`config.mk`:
```
export PLATFORM = ihp-sg13g2
export DESIGN_NAME = id_ex_pipe_reg
export DESIGN_NICKNAME = d
export VERILOG_FILES = /design/src/rtl/id_ex_pipe_reg.sv
export SDC_FILE = /design/constraint.sdc
export NUM_CORES = 1
export LEC_CHECK = 0
export BUFFER_PORTS_ARGS = -buffer_cell sg13g2_buf_2
export CAP_MARGIN = 20
export CORE_ASPECT_RATIO = 1.25
export CORE_MARGIN = 20
export CORE_UTILIZATION = 49
export CTS_CLUSTER_DIAMETER = 100
export DETAILED_ROUTE_END_ITERATION = 8
export GPL_TIMING_DRIVEN = 0
export PLACE_DENSITY = 0.82
export SLEW_MARGIN = 20
export SYNTH_ARGS = -nofsm -noshare
export SYNTH_HDL_FRONTEND = slang
export SYNTH_SLANG_ARGS = --single-unit
```
`constraint.sdc`:
```
create_clock -name clk -period 4.6 [get_ports clk]
set_input_delay 0.69 -clock clk [delete_from_list [all_inputs] [get_ports clk]]
set_output_delay 0.69 -clock clk [all_outputs]
set_load 0.02 [all_outputs]
```
`src/rtl/id_ex_pipe_reg.sv`:
```
// ---------------------------------------------------------------------------
// id_ex_pipe_reg
// ID/EX pipeline register with valid/ready handshake, flush (branch kill),
// bubble control-gating and a saturating stall-cycle counter.
//
// Build option: define SKID_BUFFER_EN for a 2-entry (main + skid) buffer
// whose in_ready is a flop output, which removes the combinational path
// from out_ready to in_ready. Without it a single entry is held and
// in_ready = !out_valid | out_ready.
//
// Ports:
//   clk, rst          clock (rising edge), asynchronous active-high reset
//   flush             kill held and incoming contents this cycle
//   in_valid/in_ready decode-side handshake
//   in_pc, in_instr, in_rs1, in_rs2, in_imm, in_ctrl   decoded payload
//   out_valid/out_ready execute-side handshake
//   out_pc, out_instr, out_rs1, out_rs2, out_imm       held payload
//   out_ctrl          held control, forced to 0 whenever out_valid=0
//   stall_cnt         saturating count of cycles with out_valid & !out_ready
// ---------------------------------------------------------------------------
module id_ex_pipe_reg #(
  parameter int XLEN   = 32,
  parameter int ILEN   = 32,
  parameter int CTRL_W = 9,
  parameter int CNT_W  = 16
) (
  input  logic              clk,
  input  logic              rst,
  input  logic              flush,
  input  logic              in_valid,
  output logic              in_ready,
  input  logic [XLEN-1:0]   in_pc,
  input  logic [ILEN-1:0]   in_instr,
  input  logic [XLEN-1:0]   in_rs1,
  input  logic [XLEN-1:0]   in_rs2,
  input  logic [XLEN-1:0]   in_imm,
  input  logic [CTRL_W-1:0] in_ctrl,
  output logic              out_valid,
  input  logic              out_ready,
  output logic [XLEN-1:0]   out_pc,
  output logic [ILEN-1:0]   out_instr,
  output logic [XLEN-1:0]   out_rs1,
  output logic [XLEN-1:0]   out_rs2,
  output logic [XLEN-1:0]   out_imm,
  output logic [CTRL_W-1:0] out_ctrl,
  output logic [CNT_W-1:0]  stall_cnt
);

  localparam int PW = 4 * XLEN + ILEN + CTRL_W;

  logic [PW-1:0]     in_payload;
  logic [PW-1:0]     main_reg;
  logic [CTRL_W-1:0] held_ctrl;
  logic              valid_w;
  logic              accept;
  logic [CNT_W-1:0]  stall_cnt_reg;

  assign in_payload = {in_pc, in_instr, in_rs1, in_rs2, in_imm, in_ctrl};

`ifdef SKID_BUFFER_EN

  typedef enum logic [1:0] {EMPTY, BUSY, FULL} state_t;

  state_t        state_reg, state_next;
  logic          in_ready_reg;
  logic [PW-1:0] skid_reg;
  logic          load_main_in, load_main_skid, load_skid_in;

  assign in_ready = in_ready_reg;
  assign valid_w  = (state_reg != EMPTY);
  // Flush wins over accept: an incoming word during flush is discarded.
  assign accept   = in_valid & in_ready_reg & ~flush;

  always_comb begin
    state_next     = state_reg;
    load_main_in   = 1'b0;
    load_main_skid = 1'b0;
    load_skid_in   = 1'b0;
    if (flush) begin
      state_next = EMPTY;
    end else begin
      case (state_reg)
        EMPTY: begin
          if (accept) begin
            state_next   = BUSY;
            load_main_in = 1'b1;
          end
        end
        BUSY: begin
          if (accept && out_ready) begin
            load_main_in = 1'b1;
          end else if (accept) begin
            state_next   = FULL;
            load_skid_in = 1'b1;
          end else if (out_ready) begin
            state_next = EMPTY;
          end
        end
        FULL: begin
          // Older entry in main drains first; skid moves up behind it.
          if (out_ready) begin
            state_next     = BUSY;
            load_main_skid = 1'b1;
          end
        end
        default: state_next = EMPTY;
      endcase
    end
  end

  always_ff @(posedge clk or posedge rst) begin
    if (rst) begin
      state_reg    <= EMPTY;
      in_ready_reg <= 1'b0;
      main_reg     <= '0;
      skid_reg     <= '0;
    end else begin
      state_reg    <= state_next;
      // Registered ready: it depends only on the next state, not on out_ready
      // combinationally.
      in_ready_reg <= (state_next != FULL);
      if (load_main_in) begin
        main_reg <= in_payload;
      end else if (load_main_skid) begin
        main_reg <= skid_reg;
      end
      if (load_skid_in) begin
        skid_reg <= in_payload;
      end
    end
  end

`else

  logic valid_reg;

  assign valid_w  = valid_reg;
  assign in_ready = ~valid_reg | out_ready;
  assign accept   = in_valid & in_ready & ~flush;

  always_ff @(posedge clk or posedge rst) begin
    if (rst) begin
      valid_reg <= 1'b0;
      main_reg  <= '0;
    end else if (flush) begin
      // Payload keeps stale data; out_ctrl is gated by valid.
      valid_reg <= 1'b0;
    end else if (accept) begin
      valid_reg <= 1'b1;
      main_reg  <= in_payload;
    end else if (out_ready) begin
      valid_reg <= 1'b0;
    end
  end

`endif

  // Stall counter: saturates, cleared only by reset.
  always_ff @(posedge clk or posedge rst) begin
    if (rst) begin
      stall_cnt_reg <= '0;
    end else if (valid_w && !out_ready && (stall_cnt_reg != '1)) begin
      stall_cnt_reg <= stall_cnt_reg + CNT_W'(1);
    end
  end

  assign stall_cnt = stall_cnt_reg;
  assign out_valid = valid_w;
  assign {out_pc, out_instr, out_rs1, out_rs2, out_imm, held_ctrl} = main_reg;

  // A bubble must never present live control bits downstream.
  genvar gi;
  generate
    for (gi = 0; gi < CTRL_W; gi++) begin : g_ctrl_gate
      assign out_ctrl[gi] = held_ctrl[gi] & valid_w;
    end
  endgenerate

endmodule

```
==> metrics, run 1 <==
Comb pwr share=0.161; Iteration-0 DRC Markers=284; initial antenna violation count=0; Hold Crit Class=reg -> reg; reg2reg start=out_valid; syn_area_per_cell=23.8 µm²; commonest non-fill, non-tap cell in the layout=buf_2; Metal3 Usage GRT=0.159; area of the multi-input gates=3790 µm²; Mapped Area=14500 µm²; H-tree lvl count=5; I/O pin total=between 300 and 400; Area Growth Syn to Fin=35.6%; Vias=between 5000 and 6000; Vias/cell=5.16; Final Max Slew Viols=0; Num CTS Buffers=49; top-area cell type share of the netlist area=0.627; die area=45100 µm²; Final Hold Viols=0; Synth cell types=28; status=finished, violations left; CTS clock-pin slew for the worst setup and hold paths=~0.030 ns; Worst Path Arrival=~2.2 ns; initial core utilization=0.500; Setup Crit Path Kind=in -> reg; Max Cap Violations=0; n_diodes=0; max reg flops=169; Top FF cell, synth=dfrbpq_1; DRC violations left=0; WP data required=4.85 ns; CTS Hold Bufs=0; GRT busiest layer=Metal2; Finished Layout Cells=1076; maximum vdd drop=2420 µV; leakage power=roughly 770 nW; global-route wire length before repair=48000 µm; tap cells=0; Seq/Total Area, Yosys=0.627; top cells by area, synth=dfrbpq_1, mux2_1, buf_1; Placement Rows=50; post-detail-place hpwl=about 28000 µm; startpoint types=input port; drt pass-1 iters=4; GRT Total Usage=0.0975; Clock Path Buffers=3; clock share of power=0.311; crit path time final=1.93 ns; largest area contributor in the netlist=dfrbpq_1; RSZ-0062 raised after global routing=false; register area=9110 µm²; largest net degree at the start of global routing=17; Switching Power=0.000968 W; worst-path fanout max=8; # setup viols final=0; period utilisation layout=0.419; grt ovf=0; die width=194 µm; P_int=between 0.003 and 0.004 W; Mapped Cells=611; Fmax=519 MHz; Worst slew margin=0.827; beginning of the worst hold path=stall_cnt[15]; CORE AREA=29000 µm²; CTS Root Cell=buf_8; Worst Tran Pin Value=0.434 ns; Die Span Y=232 µm; Avg WL per Cell=between 30 and 40 µm; total of warnings raised by yosys=1; crit path from=in_valid; Cells after DPL=1021; most frequent cells in the layout=buf_2, buf_1, dfrbpq_1; GPL Wtd Cong=0.611; total length of routed wires=33600 µm; share of layout cells above drive strength 1=0.405; post-synthesis register bit count=approximately 190; Power Density=249 nW/µm²; Seq pwr share=0.528; CTS Sinks=186; vias in the first global route=between 6000 and 7000; Fillers=1284; Post-Syn Nets=785; nets=approximately 1200; Worst Skew=0.00257 ns; GRT Metal4 Usage=0.000775; post-CTS setup buffers=0; Metal2 Usage GRT=0.237; Critical Path Sink Type=register; switching share of total power=0.197; IO buf count=360; violated checks=max-fanout violations; # resized after CTS=0; post-layout util=0.678; Routed Antenna Nets=0; clock latency on the worst-skew pair=0.37 ns; TritonCTS clock tree=done; max-fanout violation count=1
-- power by group through the flow --
stage / clock [W] / sequential [W] / combinational, W
after floorplan: 0 / 0.00261 / 0.000457
after global placement: 0 / 0.00263 / 0.000763
after detailed placement: 0 / 0.00260 / 0.000791
after CTS: 0.00154 / 0.00259 / 0.000793
after global routing: 0.00161 / 0.00261 / 0.000842
final: 0.00153 / 0.00259 / 0.000787
-- Yosys cell counts, drive strengths merged (2+ instances only) --
cell type and number:
or2 3, and2 12, nor2 5, nand2b 2, nand4 6, buf 181, xnor2 5, mux2 173
nor2b 2, inv 6, nand2 8, dfrbpq 186, nor3 4, nand3 2, a21oi 11
-- final cells by class --
cell class                      instances  share of cell area
Sequential cell                       186               0.463
Timing Repair Buffer                  410               0.184
Clock buffer                           49              0.0764
Clock inverter                          6             0.00166
Inverter                                6             0.00194
Multi-Input combinational cell        238               0.193
Buffer                                181              0.0803
-- path summary, 6_finish.rpt --
path,slack [ns],depth (start not counted),end
worst min-delay path,0.30,1,stall_cnt[15]
worst max-delay path,2.67,9,main_reg[59]
min in group asynchronous,0.92,4,main_reg[54]
max in group asynchronous,3.03,6,main_reg[141]
worst min register to register,0.30,1,stall_cnt[15]
worst max register to register,2.70,9,main_reg[59]
-- stage by stage --
step	cell area (µm²)	hold slack [ns]	setup WS [ns]	power, W	setup TNS (ns)
floorplan	14500	0.297	0.545	0.00307	0
global placement	17800	0.296	-0.666	0.00339	-111.93
detailed placement	18200	0.298	2.24	0.00339	0
CTS	19700	0.304	2.62	0.00493	0
global route	19700	0.317	2.53	0.00506	0
finish	19700	0.302	2.67	0.00490	0
-- layer usage --
| layer | wire [µm] | share of wire |
|---|---|---|
| Metal5 | 0 | 0 |
| Metal2 | 17700 | 0.53 |
| Metal3 | 15400 | 0.46 |
| Metal4 | 489 | 0.015 |
-- worst max-delay path, stage by stage --
cell	delay, ns
buf_2	0.05
inv_1	0.04
nor3_2	0.14
buf_4	0.17
buf_8	0.10
buf_1	0.35
buf_8	0.18
buf_1	0.23
mux2_1	0.22
-- kinds of logic (layout without fill, tap and decap cells) --
kind of cell    Yosys count  in the layout  synth area share
mux                     173            173             0.216
compound gates           12             12           0.00775
xor+xnor                  5              5           0.00500
simple gates             48             48            0.0322
buf+inv                 187            652             0.111
flops                   186            186             0.627
No activity file was read; power rests on OpenSTA's default activity.
==> run 2, diff against run 1 <==
--- a/config.mk
+++ b/config.mk
@@ -5,6 +5,7 @@
 export SDC_FILE = /design/constraint.sdc
 export NUM_CORES = 1
 export LEC_CHECK = 0
+export ABC_AREA = 1
 export BUFFER_PORTS_ARGS = -buffer_cell sg13g2_buf_2
 export CAP_MARGIN = 20
 export CORE_ASPECT_RATIO = 1.25
==> constraint.sdc (replaced) <==
create_clock -name clk -period 1.85 [get_ports clk]
set_input_delay 0.2775 -clock clk [delete_from_list [all_inputs] [get_ports clk]]
set_output_delay 0.2775 -clock clk [all_outputs]
set_load 0.02 [all_outputs]
==> metrics, run 2 <==
dominant cell by count in the synthesized netlist=dfrbpq_1 (unchanged); top-area cell type share of the netlist area=0.627 (about the same); switching share of total power=0.200 (was 0.197); commonest non-fill, non-tap cell in the layout=buf_2 (unchanged); Seq/Total Area, Yosys=0.627 (about the same); syn_area_per_cell=22.4 µm² (was 23.8 µm²); vias in the first global route=6401 (was 6080); max reg flops=169 (unchanged); total of warnings raised by yosys=1 (unchanged); tap cells=0 (unchanged); leakage power=745 nW (was 767 nW); Comb pwr share=0.163 (was 0.161); total length of routed wires=35500 µm (was 33600 µm); Iteration-0 DRC Markers=253 (was 284); Setup Crit Path Kind=reg -> reg (was in -> reg); CP top delay family=buffers and inverters (unchanged); clock latency on the worst-skew pair=0.37 ns (about the same); Area Growth Syn to Fin=38.1% (was 35.6%); Max Cap Violations=0 (unchanged); drt pass-1 iters=4 (unchanged); Power Density=611 nW/µm² (was 249 nW/µm²); Seq pwr share=0.526 (was 0.528); Cell Chain, Critical Path=nand2_2, nor3_2, nand4_1, buf_1, buf_1, buf_1, buf_1, buf_1, buf_1, buf_1, buf_1, buf_1, buf_2, buf_8, o21ai_1, nor2b_2, nand3_1, nand2_1 (was buf_2, inv_1, nor3_2, buf_4, buf_8, buf_1, buf_8, buf_1, mux2_1); violated checks=max-fanout violations (unchanged); Worst Skew=0.00293 ns (was 0.00257 ns); placed inst area=18200 µm² (about the same); Vias/cell=5.31 (was 5.16); Worst slew margin=0.903 (was 0.827); crit-path max cell delay=0.21 ns (was 0.35 ns); Worst Tran Pin Value=0.242 ns (was 0.434 ns); Fmax=~550 MHz; worst hold slack=0.0720 ns (was 0.302 ns); CTS Root Cell=buf_8 (unchanged); clock share of power=0.311 (about the same); Fillers=1253 (was 1284); I/O pin total=361 (unchanged); Critical Path Sink Type=register (unchanged); Placement Rows=50 (unchanged); die width=194 µm (about the same); post-synthesis register bit count=186 (unchanged); total power=0.0123 W (was 0.00490 W); IO buf count=360 (unchanged); n_diodes=0 (unchanged); crit path time final=1.81 ns; CTS Hold Bufs=0 (unchanged); beginning of the worst hold path=flush (was stall_cnt[15]); initial antenna violation count=0 (unchanged); DRC violations left=0 (unchanged); Post-synth top cells=dfrbpq_1, buf_1, mux2_1 (was dfrbpq_1, mux2_1, buf_1); startpoint types=register (was input port); status=finished, violations left (unchanged); top cells by area, synth=dfrbpq_1, mux2_1, buf_1 (unchanged); post-detail-place hpwl=28200 µm (was 27700 µm); Hold Path Stages=2 (was 1); nets=1313 (was 1246); global-route wire length before repair=50600 µm (was 48000 µm); CTS clock-pin slew for the worst setup and hold paths=0.03 ns (about the same); Switching Power=0.00245 W (was 0.000968 W); reg2reg end=stall_cnt[8] (was main_reg[59]); CTS Sinks=186 (unchanged); Num CTS Buffers=49 (unchanged); Routed Antenna Nets=0 (unchanged); Hold Crit Class=in -> reg (was reg -> reg); largest net degree at the start of global routing=17 (unchanged); Worst Path Arrival=2.06 ns (was 2.18 ns); reg2reg start=stall_cnt[1] (was out_valid); share of layout cells above drive strength 1=0.398 (was 0.405); GPL Wtd Cong=0.619 (was 0.611); reg2reg setup slack=0.04 ns (was 2.70 ns); most frequent cells in the layout=buf_2, buf_1, dfrbpq_1 (unchanged); Final Hold Viols=0 (unchanged); finished layout cell area=20100 µm² (was 19700 µm²); H-tree lvl count=5 (unchanged); die area=45100 µm² (about the same); Top FF cell, synth=dfrbpq_1 (unchanged); Finished Layout Cells=1143 (was 1076); Cells after DPL=1063 (was 1021); GRT Total Usage=0.102 (was 0.0975); Worst Hold End=out_valid (was stall_cnt[15]); Mapped Cells=649 (was 611); P_int=0.00981 W (was 0.00393 W); Vias=6066 (was 5550); # setup viols final=0 (unchanged); CP dominant cell by count=buf_1; CORE AREA=29000 µm² (unchanged); Post-Syn Nets=823 (was 785); slowest stage cell, crit path=dfrbpq_2 (was buf_1); crit path buf inv count=11 (was 7); Avg WL per Cell=31.0 µm (was 31.3 µm); maximum vdd drop=6730 µV (was 2420 µV); max-fanout violation count=1 (unchanged); Die Span Y=233 µm (was 232 µm); Mapped Area=14500 µm² (about the same); Synth cell types=19 (was 28); WP data required=2.10 ns (was 4.85 ns); Clock Path Buffers=3 (unchanged); Register-to-Register Path Depth=18 (was 9); TritonCTS clock tree=done (unchanged); period utilisation layout=0.981; largest area contributor in the netlist=dfrbpq_1 (unchanged); initial core utilization=0.500 (about the same); grt ovf=0 (unchanged); Final Max Slew Viols=0 (unchanged); worst-path fanout max=4 (was 8)
## run 2: changes by cell type after synthesis, moves of 5 or more
| cell | delta |
|---|---|
| nand3_1 | +30 |
| buf_2 | -5 |
| buf_1 | +20 |
| and2_1 | -12 |
| a21oi_1 | -8 |
| inv_1 | +14 |
| buf_8 | -10 |
| nand2_1 | +17 |
## run 2: how the worst max path moves through the flow
stage                  from           end  slack [ns]  cells after the start
4_1_cts        stall_cnt[0]  stall_cnt[6]        0.01                     13
3_5_place_dp      out_valid  main_reg[47]       -0.49                     12
6_report       stall_cnt[1]  stall_cnt[8]        0.04                     18
2_1_floorplan  stall_cnt[0]  stall_cnt[4]        0.15                     11
3_3_place_gp      out_valid  main_reg[48]       -0.16                      9
5_1_grt        stall_cnt[1]  stall_cnt[8]       -0.02                     18
## run 2: kinds of logic (layout without fill, tap and decap cells)
group	Yosys count	count (layout)	synth area share
AO/OA/AOI/OAI	7	7	0.00437
buffers and inverters	205	699	0.104
flip-flops	186	186	0.627
AND/OR/NAND/NOR	74	74	0.0451
XOR/XNOR	8	8	0.00799
multiplexers	169	169	0.211
## run 2: area by class of cell
| class | count | area [µm²] | area share |
|---|---|---|---|
| clock inverter | 6 | 32.7 | 0.00163 |
| clock buffer | 49 | 1500 | 0.0750 |
| sequential | 186 | 9120 | 0.455 |
| inverter | 19 | 112 | 0.00561 |
| timing repair buffer | 440 | 3980 | 0.198 |
| buffer | 185 | 1410 | 0.0702 |
| multi-input combinational | 258 | 3910 | 0.195 |
## run 2: what timing repair did
action	CTS	global route
setup endpoints to repair	147	123
setup buffers	18	9
resized for setup	21	23
pin swaps	5	9
## run 2: per-layer routing
metal	GRT usage	vias up	wire length [µm]	share of wire
Metal1	-	3162	-	-
Metal2	0.254	2794	19200	0.54
Metal3	0.162	110	15700	0.44
Metal4	0	0	545	0.015
Metal5	0	-	0	0
## run 2: metrics by stage
step	setup WS [ns]	setup TNS (ns)	utilization
after floorplan	0.152	0	-
after global placement	-0.164	-12.87	0.613
after detailed placement	-0.486	-32.98	0.627
after CTS	0.0117	0	0.686
after global routing	-0.0209	-0.0487	0.691
final	0.0360	0	0.691
## run 2: power by group through the flow
stage / Sequential [W] / Combinational [W] / Clock [W]
after global routing: 0.00650 / 0.00214 / 0.00400
final: 0.00645 / 0.00200 / 0.00381
after CTS: 0.00645 / 0.00199 / 0.00384
after floorplan: 0.00642 / 0.00115 / 0
after global placement: 0.00647 / 0.00191 / 0
after detailed placement: 0.00647 / 0.00198 / 0
==> run 3, diff against run 2 <==
--- a/config.mk
+++ b/config.mk
@@ -11,6 +11,7 @@
 export CORE_ASPECT_RATIO = 1.25
 export CORE_MARGIN = 20
 export CORE_UTILIZATION = 49
+export CTS_BUF_LIST = sg13g2_buf_16
 export CTS_CLUSTER_DIAMETER = 100
 export DETAILED_ROUTE_END_ITERATION = 8
 export GPL_TIMING_DRIVEN = 0
==> metrics, run 3 (same netlist as run 2, synthesis figures left out) <==
status=finished, violations left (unchanged); violated checks=max-fanout violations (unchanged); Cell Chain, Critical Path=nand2_2, nor3_2, nand4_1, buf_1, buf_1, buf_1, buf_1, buf_1, buf_1, buf_1, buf_1, buf_1, buf_1, buf_2, o21ai_1, nor2b_1, nand3_1, nand2_1 (was nand2_2, nor3_2, nand4_1, buf_1, buf_1, buf_1, buf_1, buf_1, buf_1, buf_1, buf_1, buf_1, buf_2, buf_8, o21ai_1, nor2b_2, nand3_1, nand2_1); crit path time final=1.79 ns (was 1.81 ns); crit path buf inv count=11 (unchanged); Area Growth Syn to Fin=42.6% (was 38.1%); Final Hold Viols=0 (unchanged); tap cells=0 (unchanged); total length of routed wires=35500 µm (about the same); CTS Sinks=186 (unchanged); Max Cap Violations=0 (unchanged); period utilisation layout=0.970 (was 0.981); CTS clock-pin slew for the worst setup and hold paths=0.02 ns (was 0.03 ns); Clock Path Buffers=3 (unchanged); Die Span Y=233 µm (unchanged); Worst Skew=0.00473 ns (was 0.00293 ns); Iteration-0 DRC Markers=249 (was 253); RSZ-0062 raised after global routing=true; CP dominant cell by count=buf_1 (unchanged); Hold Path Stages=2 (unchanged); IO buf count=360 (unchanged); CP top delay family=buffers and inverters (unchanged); grt ovf=0 (unchanged); global-route wire length before repair=50700 µm (was 50600 µm); crit-path max cell delay=0.21 ns (about the same); largest net degree at the start of global routing=17 (unchanged); post-detail-place hpwl=28200 µm (unchanged); I/O pin total=361 (unchanged); GRT Total Usage=0.102 (about the same); Worst Hold End=out_valid (unchanged); Fmax=557 MHz (was 551 MHz); area of the multi-input gates=3900 µm² (was 3910 µm²); reg2reg end=stall_cnt[8] (unchanged); Vias=6059 (was 6066); most frequent cells in the layout=buf_2, buf_1, dfrbpq_1 (unchanged); Critical Path Sink Type=register (unchanged); Place WS=-0.486 ns (unchanged); # setup viols final=0 (unchanged); initial antenna violation count=0 (unchanged); Routed Antenna Nets=0 (unchanged); worst-path fanout max=5 (was 4); drt pass-1 iters=4 (unchanged); WP data required=2.01 ns (was 2.10 ns); Final Max Slew Viols=0 (unchanged); reg2reg start=stall_cnt[0] (was stall_cnt[1]); share of layout cells above drive strength 1=0.395 (was 0.398); Register-to-Register Path Depth=18 (unchanged); Avg WL per Cell=31.1 µm (was 31.0 µm); slowest stage cell, crit path=dfrbpq_2 (unchanged); total power=0.0138 W (was 0.0123 W); Setup Crit Path Kind=reg -> reg (unchanged); DRC violations left=0 (unchanged); die width=194 µm (unchanged); max reg flops=169 (unchanged); n_diodes=0 (unchanged); leakage power=730 nW (was 745 nW); commonest non-fill, non-tap cell in the layout=buf_2 (unchanged); reg2reg setup slack=0.06 ns (was 0.04 ns); vias in the first global route=6389 (was 6401); Power Density=665 nW/µm² (was 611 nW/µm²); Hold Crit Class=in -> reg (unchanged); Worst Path Arrival=1.96 ns (was 2.06 ns); register area=9120 µm² (unchanged); Fillers=1189 (was 1253); CORE AREA=29000 µm² (unchanged); maximum vdd drop=9340 µV (was 6730 µV); Placement Rows=50 (unchanged); startpoint types=register (unchanged); nets=1313 (unchanged); GPL Wtd Cong=0.619 (unchanged); Worst slew margin=0.902 (was 0.903); CTS Root Cell=buf_16 (was buf_8); initial core utilization=0.500 (unchanged); fin worst setup slack=0.0557 ns (was 0.0360 ns); crit path from=stall_cnt[0] (was stall_cnt[1]); Worst Tran Pin Value=0.247 ns (was 0.242 ns); Vias/cell=5.30 (was 5.31); beginning of the worst hold path=flush (unchanged); die area=45100 µm² (unchanged); Num CTS Buffers=49 (unchanged); max-fanout violation count=1 (unchanged); clock latency on the worst-skew pair=0.29 ns (was 0.37 ns); H-tree lvl count=5 (unchanged); TritonCTS clock tree=done (unchanged)
## run 3: cell count changes in the layout (fill, tap and decap cells not counted)
cell	delta
buf_16	+33
buf_4	-4
buf_2	+4
nor2b_1	+1
buf_1	+2
nor2b_2	-1
buf_8	-35
## run 3: what timing repair did
item                                    in CTS  in global routing
pin swaps                                    5                 10
gates cloned                                 0                  0
resized for setup                           19                 15
setup buffers                               18                  9
endpoints found under the setup margin     137                138
hold buffers                                 0                  0
## run 3: worst max path at each step
stage	to	slack, ns	cells past startpoint
6_report	stall_cnt[8]	0.06	18
5_1_grt	stall_cnt[8]	-0.04	18
4_1_cts	main_reg[0]	0.004	11
3_5_place_dp	main_reg[47]	-0.49	12
3_3_place_gp	main_reg[48]	-0.16	9
2_1_floorplan	stall_cnt[4]	0.15	11
## run 3: per-stage QoR
step           cells   util  instance area (µm²)  TNS (ns)  hold WS (ns)
6_report        1143  0.714                20700         0         0.157
2_1_floorplan    649      -                14500         0         0.297
5_1_grt         1143  0.714                20700    -0.175         0.145
3_5_place_dp    1063  0.627                18200    -32.98         0.297
4_1_cts         1135  0.711                20600         0         0.137
3_3_place_gp    1009  0.613                17800    -12.87         0.292
## run 3: routing by layer
metal,wire length [µm],part of all wire,track usage
Metal5,12,0.00034,0
Metal2,19200,0.54,0.255
Metal3,15700,0.44,0.162
Metal4,632,0.018,0.000483
## run 3: report_power, final
part / internal [W] / switching, W
logic: 0.00102 / 0.000997
clock network: 0.00384 / 0.00146
registers: 0.00623 / 0.000227
## run 3: worst reg2reg max path, delay by kind of cell (launching register included)
family | cells | stage delay, ns
DFF | 1 | 0.21
buffers and inverters | 11 | 0.79
AOI/OAI and AO/OA | 1 | 0.09
and+or+nand+nor | 6 | 0.59
## run 3: area by class of cell
| class | count | area share |
|---|---|---|
| flip-flops and latches | 186 | 0.440 |
| repair buffers | 440 | 0.189 |
| multi-input cells | 258 | 0.188 |
| clock buffers | 49 | 0.107 |
| plain buffers | 185 | 0.0679 |
| inverters | 19 | 0.00543 |
| clock inverters | 6 | 0.00158 |
